## config.mk

```make
export PLATFORM = asap7
export DESIGN_NAME = uart_rx_param
export DESIGN_NICKNAME = d
export VERILOG_FILES = /design/src/rtl/uart_pkg.sv /design/src/rtl/uart_rx_sampler.sv /design/src/rtl/uart_rx_param.sv
export SDC_FILE = /design/constraint.sdc
export NUM_CORES = 1
export LEC_CHECK = 0
export BUFFER_PORTS_ARGS = -buffer_cell BUFx4_ASAP7_75t_R
export CAP_MARGIN = 30
export CELL_PAD_IN_SITES_DETAIL_PLACEMENT = 1
export CELL_PAD_IN_SITES_GLOBAL_PLACEMENT = 2
export CORE_MARGIN = 2.5
export CORE_UTILIZATION = 40
export CORNER = BC
export DETAILED_ROUTE_END_ITERATION = 8
export GPL_TIMING_DRIVEN = 1
export PLACE_DENSITY_LB_ADDON = 0.25
export SKIP_CTS_REPAIR_TIMING = 1
export SYNTH_ARGS = -nofsm -noshare
export SYNTH_HDL_FRONTEND = slang
export SYNTH_HIERARCHICAL = 1
export SYNTH_MINIMUM_KEEP_SIZE = 0
export SYNTH_SLANG_ARGS = --single-unit
```

## constraint.sdc

```tcl
# times in ps, capacitances in fF
create_clock -name clk -period 240 [get_ports clk]
set_input_delay 24 -clock clk [delete_from_list [all_inputs] [get_ports clk]]
set_output_delay 24 -clock clk [all_outputs]
set_load 5 [all_outputs]
```

## src/rtl/uart_pkg.sv

```systemverilog
// uart_pkg: parity modes, receiver state encoding and a sizing helper
package uart_pkg;
  localparam int PAR_NONE = 0;
  localparam int PAR_EVEN = 1;
  localparam int PAR_ODD  = 2;
  typedef enum logic [2:0] {
    S_WF_IDLE = 3'd0,
    S_IDLE    = 3'd1,
    S_START   = 3'd2,
    S_DATA    = 3'd3,
    S_PARITY  = 3'd4,
    S_STOP    = 3'd5
  } state_t;
  function automatic int clog2(input int v);
    int r;
    r = 0;
    while ((1 << r) < v) r++;
    return r;
  endfunction
endpackage

```

## src/rtl/uart_rx_sampler.sv

```systemverilog
// uart_rx_sampler: synchronises sdin and majority-votes the samples around mid-bit
module uart_rx_sampler #(
  parameter int SYNC_STAGES = 2
) (
  input  logic clk,
  input  logic reset,
  input  logic sdin,
  input  logic strobe,
  output logic s,
  output logic bit_val
);
  logic [SYNC_STAGES-1:0] sync;
  logic [1:0] taps;
  always_ff @(posedge clk)
    if (reset) begin
      sync <= '1;
      taps <= '0;
    end else begin
      sync <= {sync[SYNC_STAGES-2:0], sdin};
      if (strobe) taps <= {taps[0], s};
    end
  assign s = sync[SYNC_STAGES-1];
  // taps hold the two earlier samples; the live s is the third vote
  assign bit_val = (taps[1] & taps[0]) | (taps[1] & s) | (taps[0] & s);
endmodule

```

## src/rtl/uart_rx_param.sv

```systemverilog
// uart_rx_param: parametrised UART receiver with majority voting and a valid/ready holding register
module uart_rx_param
  import uart_pkg::*;
#(
  parameter int CLKS_PER_BIT = 220,
  parameter int DATA_BITS    = 8,
  parameter int PARITY       = 0,
  parameter int STOP_BITS    = 1,
  parameter int SYNC_STAGES  = 2
) (
  input  logic                 clk,
  input  logic                 reset,
  input  logic                 sdin,
  input  logic                 data_ready,
  output logic                 data_valid,
  output logic [DATA_BITS-1:0] data,
  output logic                 parity_error,
  output logic                 framing_error,
  output logic                 overrun_error,
  output logic                 busy
);
  localparam int HALF = CLKS_PER_BIT / 2;
  localparam int TW = clog2(CLKS_PER_BIT);
  localparam int CW = clog2(DATA_BITS);
  localparam logic [TW-1:0] T_LAST = TW'(CLKS_PER_BIT - 1);
  localparam logic [TW-1:0] T_PRE = TW'(HALF - 1);
  localparam logic [TW-1:0] T_MID = TW'(HALF);
  localparam logic [TW-1:0] T_COMMIT = TW'(HALF + 1);
  state_t state, state_n;
  logic [TW-1:0] timer;
  logic [CW-1:0] cnt;
  logic [DATA_BITS-1:0] sr;
  logic s, bit_val, par_bad, stop_bad;
  logic commit, bit_end, last_cnt, stop_eval, frame_bad, good, load;
  uart_rx_sampler #(.SYNC_STAGES(SYNC_STAGES)) u_sampler (
    .clk     (clk),
    .reset   (reset),
    .sdin    (sdin),
    .strobe  (timer == T_PRE || timer == T_MID),
    .s       (s),
    .bit_val (bit_val)
  );
  assign busy = state inside {S_START, S_DATA, S_PARITY, S_STOP};
  always_comb begin
    commit = busy && timer == T_COMMIT;
    bit_end = timer == T_LAST;
    last_cnt = state == S_DATA ? cnt == CW'(DATA_BITS - 1) : cnt == CW'(STOP_BITS - 1);
    stop_eval = state == S_STOP && commit && last_cnt;
    frame_bad = stop_bad || !bit_val;
    good = stop_eval && !frame_bad && !par_bad;
    load = good && (!data_valid || data_ready);
    state_n = state;
    case (state)
      S_WF_IDLE: state_n = s ? S_IDLE : S_WF_IDLE;
      S_IDLE:    state_n = s ? S_IDLE : S_START;
      S_START:   state_n = commit && bit_val ? S_IDLE : bit_end ? S_DATA : S_START;
      S_DATA:    state_n = bit_end && last_cnt ? (PARITY != PAR_NONE ? S_PARITY : S_STOP) : S_DATA;
      S_PARITY:  state_n = bit_end ? S_STOP : S_PARITY;
      S_STOP:    state_n = stop_eval ? (frame_bad ? S_WF_IDLE : S_IDLE) : S_STOP;
      default:   state_n = S_WF_IDLE;
    endcase
  end
  always_ff @(posedge clk)
    if (reset) begin
      state <= S_WF_IDLE;
      timer <= '0;
      cnt <= '0;
      sr <= '0;
      par_bad <= 1'b0;
      stop_bad <= 1'b0;
      data_valid <= 1'b0;
      data <= '0;
      parity_error <= 1'b0;
      framing_error <= 1'b0;
      overrun_error <= 1'b0;
    end else begin
      state <= state_n;
      timer <= (!busy || bit_end) ? '0 : timer + 1'b1;
      // bit counter restarts on every state change, so it serves data and stop bits alike
      cnt <= state_n != state ? '0 : bit_end ? cnt + 1'b1 : cnt;
      if (state == S_IDLE) begin
        par_bad <= 1'b0;
        stop_bad <= 1'b0;
      end
      if (commit && state == S_DATA) sr <= {bit_val, sr[DATA_BITS-1:1]};
      if (commit && state == S_PARITY) par_bad <= (^sr ^ bit_val) != (PARITY == PAR_ODD);
      if (commit && state == S_STOP) stop_bad <= stop_bad | !bit_val;
      parity_error <= stop_eval && !frame_bad && par_bad;
      framing_error <= stop_eval && frame_bad;
      overrun_error <= good && !load;
      if (load) data <= sr;
      data_valid <= load || (data_valid && !data_ready);
    end
endmodule

```

==> results.rst <==
.. list-table::
   :header-rows: 1

   * - Metric
     - Value
   * - Result of the run
     - finished, final reports clean
   * - Xor-xnor portion of the synthesized cell area
     - under 10%
   * - Slew at the pin with the worst max-slew slack
     - ~69 ps
   * - Worst setup path class
     - reg -> reg
   * - Cell count of the worst reg-to-reg path
     - 5
   * - TritonCTS sink count
     - 40
   * - Final count of negative-setup-slack endpoints
     - 0
   * - Overall die width
     - 13.52 um
   * - Buffers from clock root to sink, at most
     - 2
   * - Global-route usage over all layers
     - under 10%
   * - Worst setup slack after layout
     - ~32 ps
   * - Detailed-route via count
     - 1904
   * - Number of buffers inserted during clock tree synthesis
     - 5
   * - Hold path cells
     - 3
   * - Number of violations of the max-capacitance limit
     - 0
   * - Unrepaired setup endpoints after global routing
     - false
   * - Yosys warns
     - 33
   * - GRT Residual Overflow
     - 0
   * - Final clock period utilization by the worst path
     - just under 90%
   * - Compound-gate portion of the synthesized area
     - a little under 20%
   * - Internal portion of total power
     - slightly below 0.3 mW
   * - Die Ht
     - roughly 14 um
   * - I/O pin total
     - 17
   * - Overall die area
     - approximately 180 um^2
   * - Total nets after synthesis
     - around 230
   * - Remaining routing DRC violations
     - 0
   * - Drt pass-1 iters
     - 4
   * - Worst-case hold path end point
     - data_valid
   * - Biggest fanout along the worst timing path
     - 10
   * - Mean routed wirelength per cell
     - about 1.7 um
   * - Dpl hpwl
     - slightly above 400 um
   * - Placed instance area
     - 32.21 um^2
   * - Cell area after synthesis
     - roughly 29 um^2
   * - Comb power frac
     - 6.1%
   * - Main combinational cell family by area after synthesis
     - simple AND/OR/NAND/NOR gates
   * - Sequential area share after synthesis
     - between 40% and 50%
   * - Root buffer cell
     - BUFx2
   * - Area of the core
     - 68.67 um^2
   * - Post-DRT Antenna Nets
     - 0
   * - Adder-cell share of the synthesized area
     - less than 1%
   * - Max VDD drop
     - approximately 0.0027 V
   * - Clock transition at the registers of the reported paths
     - 28 ps
   * - Sequential power share
     - about 64%
   * - Vias per cell
     - 6.222
   * - Standby leakage power
     - 22.16 nW
   * - Critical Path Start Type
     - flip-flop
   * - Power density cells
     - between 10000 and 15000 nW/um^2
   * - Largest net degree at the start of global routing
     - 19
   * - Mean cell area of the mapped netlist
     - between 0.1 and 0.15 um^2
   * - Total power draw
     - just under 0.4 mW
   * - Floorplan row count
     - 30
   * - Wire length after detailed routing
     - ~530 um
   * - Count of unique library cells instantiated by Yosys
     - 36
   * - Worst-case setup slack after placement
     - about 28 ps
   * - M4 Routed Length
     - 31 um
   * - Wire length on M2
     - around 250 um
   * - Antenna diode count
     - 0
   * - Simple-gate portion of the synthesized area
     - between 20% and 30%
   * - Worst-skew pair later-pin latency
     - 40 ps
   * - Clock tree from TritonCTS
     - done
   * - Source of the worst register-to-register timing path
     - timer[1]
   * - First-pass GRT wire length
     - between 800 and 900 um
   * - CP required
     - ~270 ps
   * - Number of buffers added on ports
     - 16
   * - Number of instances in the synthesized netlist
     - ~220
   * - Final sum of negative setup slack
     - 0 ps
   * - CTS H-tree depth
     - 2
   * - Cell area after layout
     - about 33 um^2
   * - Reg-to-reg setup timing slack
     - approximately 32 ps
   * - Max-slew headroom at the worst pin
     - around four fifths
   * - Number of global-route vias before repair
     - around 1800
   * - Clock period minus worst slack
     - approximately 210 ps
   * - Setup clock skew after layout
     - between 4 and 5 ps
   * - Worst min-delay path startpoint
     - reset
   * - Net switching component of the power
     - between 0.1 and 0.15 mW
   * - Final nets
     - 250
   * - Capturing element type of the critical path
     - flip-flop
   * - Total M3 wirelength after detailed routing
     - 241 um
   * - Slew Limit Fails
     - 0
   * - Part of the total power dissipated in the clock network
     - 30.3%
   * - First-iteration detailed-routing DRC count
     - between 40 and 50
   * - Global placer's final weighted congestion
     - approximately 0.54
   * - Area added between synthesis and finish
     - 13.52%
   * - Share of cells above drive strength 1
     - between 30% and 40%
   * - Final count of hold timing violations
     - 0
   * - Number of synthesized register bits
     - 40
   * - F_max
     - between 4 and 5 GHz
   * - CP Data Arrival Time
     - 241 ps
   * - Net switching fraction of the power
     - 25.72%
   * - Starting utilization of the core area
     - a little over two fifths
   * - Worst reg2reg endpoint
     - data[7]
   * - Min-Delay Path Class
     - in -> reg
[cell usage after synthesis]
cell | n | area share (%)
OR3x2 | 2 | 0.70
BUFx3 | 1 | 0.30
XOR2x2 | 6 | 3.3
AO21x1 | 18 | 5.4
AO221x1 | 2 | 1.0
AO211x2 | 1 | 0.80
AO31x2 | 1 | 0.80
OR3x4 | 1 | 0.45
INVx1 | 39 | 5.9
AND2x2 | 6 | 1.8
OR4x1 | 5 | 1.8
OA21x2 | 1 | 0.35
XNOR2x2 | 7 | 3.9
OR4x2 | 2 | 0.80
BUFx2 | 7 | 1.8
BUFx4f | 1 | 0.40
AOI21x1 | 4 | 1.6
AND5x1 | 1 | 0.40
NAND2x2 | 1 | 0.50
NAND3x1 | 1 | 0.55
OR5x1 | 1 | 0.40
AND4x2 | 3 | 1.2
AND3x1 | 13 | 3.9
OR3x1 | 8 | 2.4
OAI21x1 | 1 | 0.40
OR2x2 | 5 | 1.5
AO32x1 | 1 | 0.40
DFFHQNx1 | 40 | 40
MAJx2 | 1 | 0.45
NAND2x1 | 15 | 4.5
AND5x2 | 1 | 1.0
NOR2x1 | 2 | 0.60
NOR3x1 | 1 | 0.55
AOI211x1 | 2 | 1.2
OA211x2 | 19 | 7.6
AND4x1 | 3 | 1.1
[through the flow]
step / hold slack, ps / std cells / util [%]
after floorplan: 25.74 / 223 / -
after global placement: 30.70 / 296 / 46.90
after detailed placement: 30.81 / 296 / 46.90
after CTS: -2.749 / 303 / 47.64
after global routing: 9.241 / 306 / 47.96
final: 9.050 / 306 / 47.96
[sequential cells by signal (all words and copies together) (netlist names)]
name            cells
data                8
sr                  8
timer               8
cnt                 3
state               3
u_sampler/sync      2
u_sampler/taps      2
data_valid          1
framing_error       1
overrun_error       1
par_bad             1
parity_error        1
stop_bad            1
[power groups by stage]
stage | sequential [mW] | combinational [mW] | clock (mW)
finish | 0.252 | 0.0243 | 0.120
global route | 0.252 | 0.0255 | 0.128
detailed placement | 0.262 | 0.0233 | 0
global placement | 0.262 | 0.0234 | 0
CTS | 0.252 | 0.0233 | 0.122
floorplan | 0.263 | 0.0173 | 0
[critical path, stage by stage (launching register included)]
cell,delay [ps]
DFFHQNx1,52
OR4x2,45
NOR3x1,22
AND5x2,43
AO21x1,18
OA211x2,19
[kinds of logic (layout without fill, tap and decap cells)]
kind of cell,Yosys count,count (layout)
AOI/OAI and AO/OA,50,50
adders and majority gates,1,1
and+or+nand+nor,71,71
xor gates and xnor gates,13,13
buffers and inverters,48,71
DFF,40,40
[worst max-delay path by stage]
stage / start / end
after floorplan: u_sampler/sync[1] / data[5]
after global placement: timer[1] / data[3]
after detailed placement: timer[1] / data[1]
after CTS: timer[1] / data[3]
after global routing: timer[1] / data[1]
final: timer[1] / data[7]
[cell usage in the layout (no fill, tap or decap), drive strengths merged, types with 7 or more instances in the layout]
| cell | instances |
|---|---|
| AND3 | 13 |
| OA211 | 19 |
| DFFHQN | 40 |
| AO21 | 18 |
| BUF | 30 |
| NAND2 | 16 |
| INV | 41 |
| OR4 | 7 |
| XNOR2 | 7 |
| OR3 | 11 |
[per-layer routing]
layer / part of all wire (%) / global-route usage, %
M6: 0 / 0
M7: 0 / 0
M3: 45 / 6.586
M5: 1.1 / 0.7353
M2: 47 / 8.691
M4: 5.8 / 1.378
[cell type report]
type | instances | area [um^2]
Clock buffer | 5 | 0.3645
Clock inverter | 2 | 0.1458
Fill cell | 468 | 35.74
Inverter | 39 | 1.706
Multi-Input combinational cell | 135 | 14.93
Sequential cell | 40 | 11.66
Tap cell | 60 | 1.750
Timing Repair Buffer | 25 | 2.377
No activity file was read; power rests on OpenSTA's default activity.
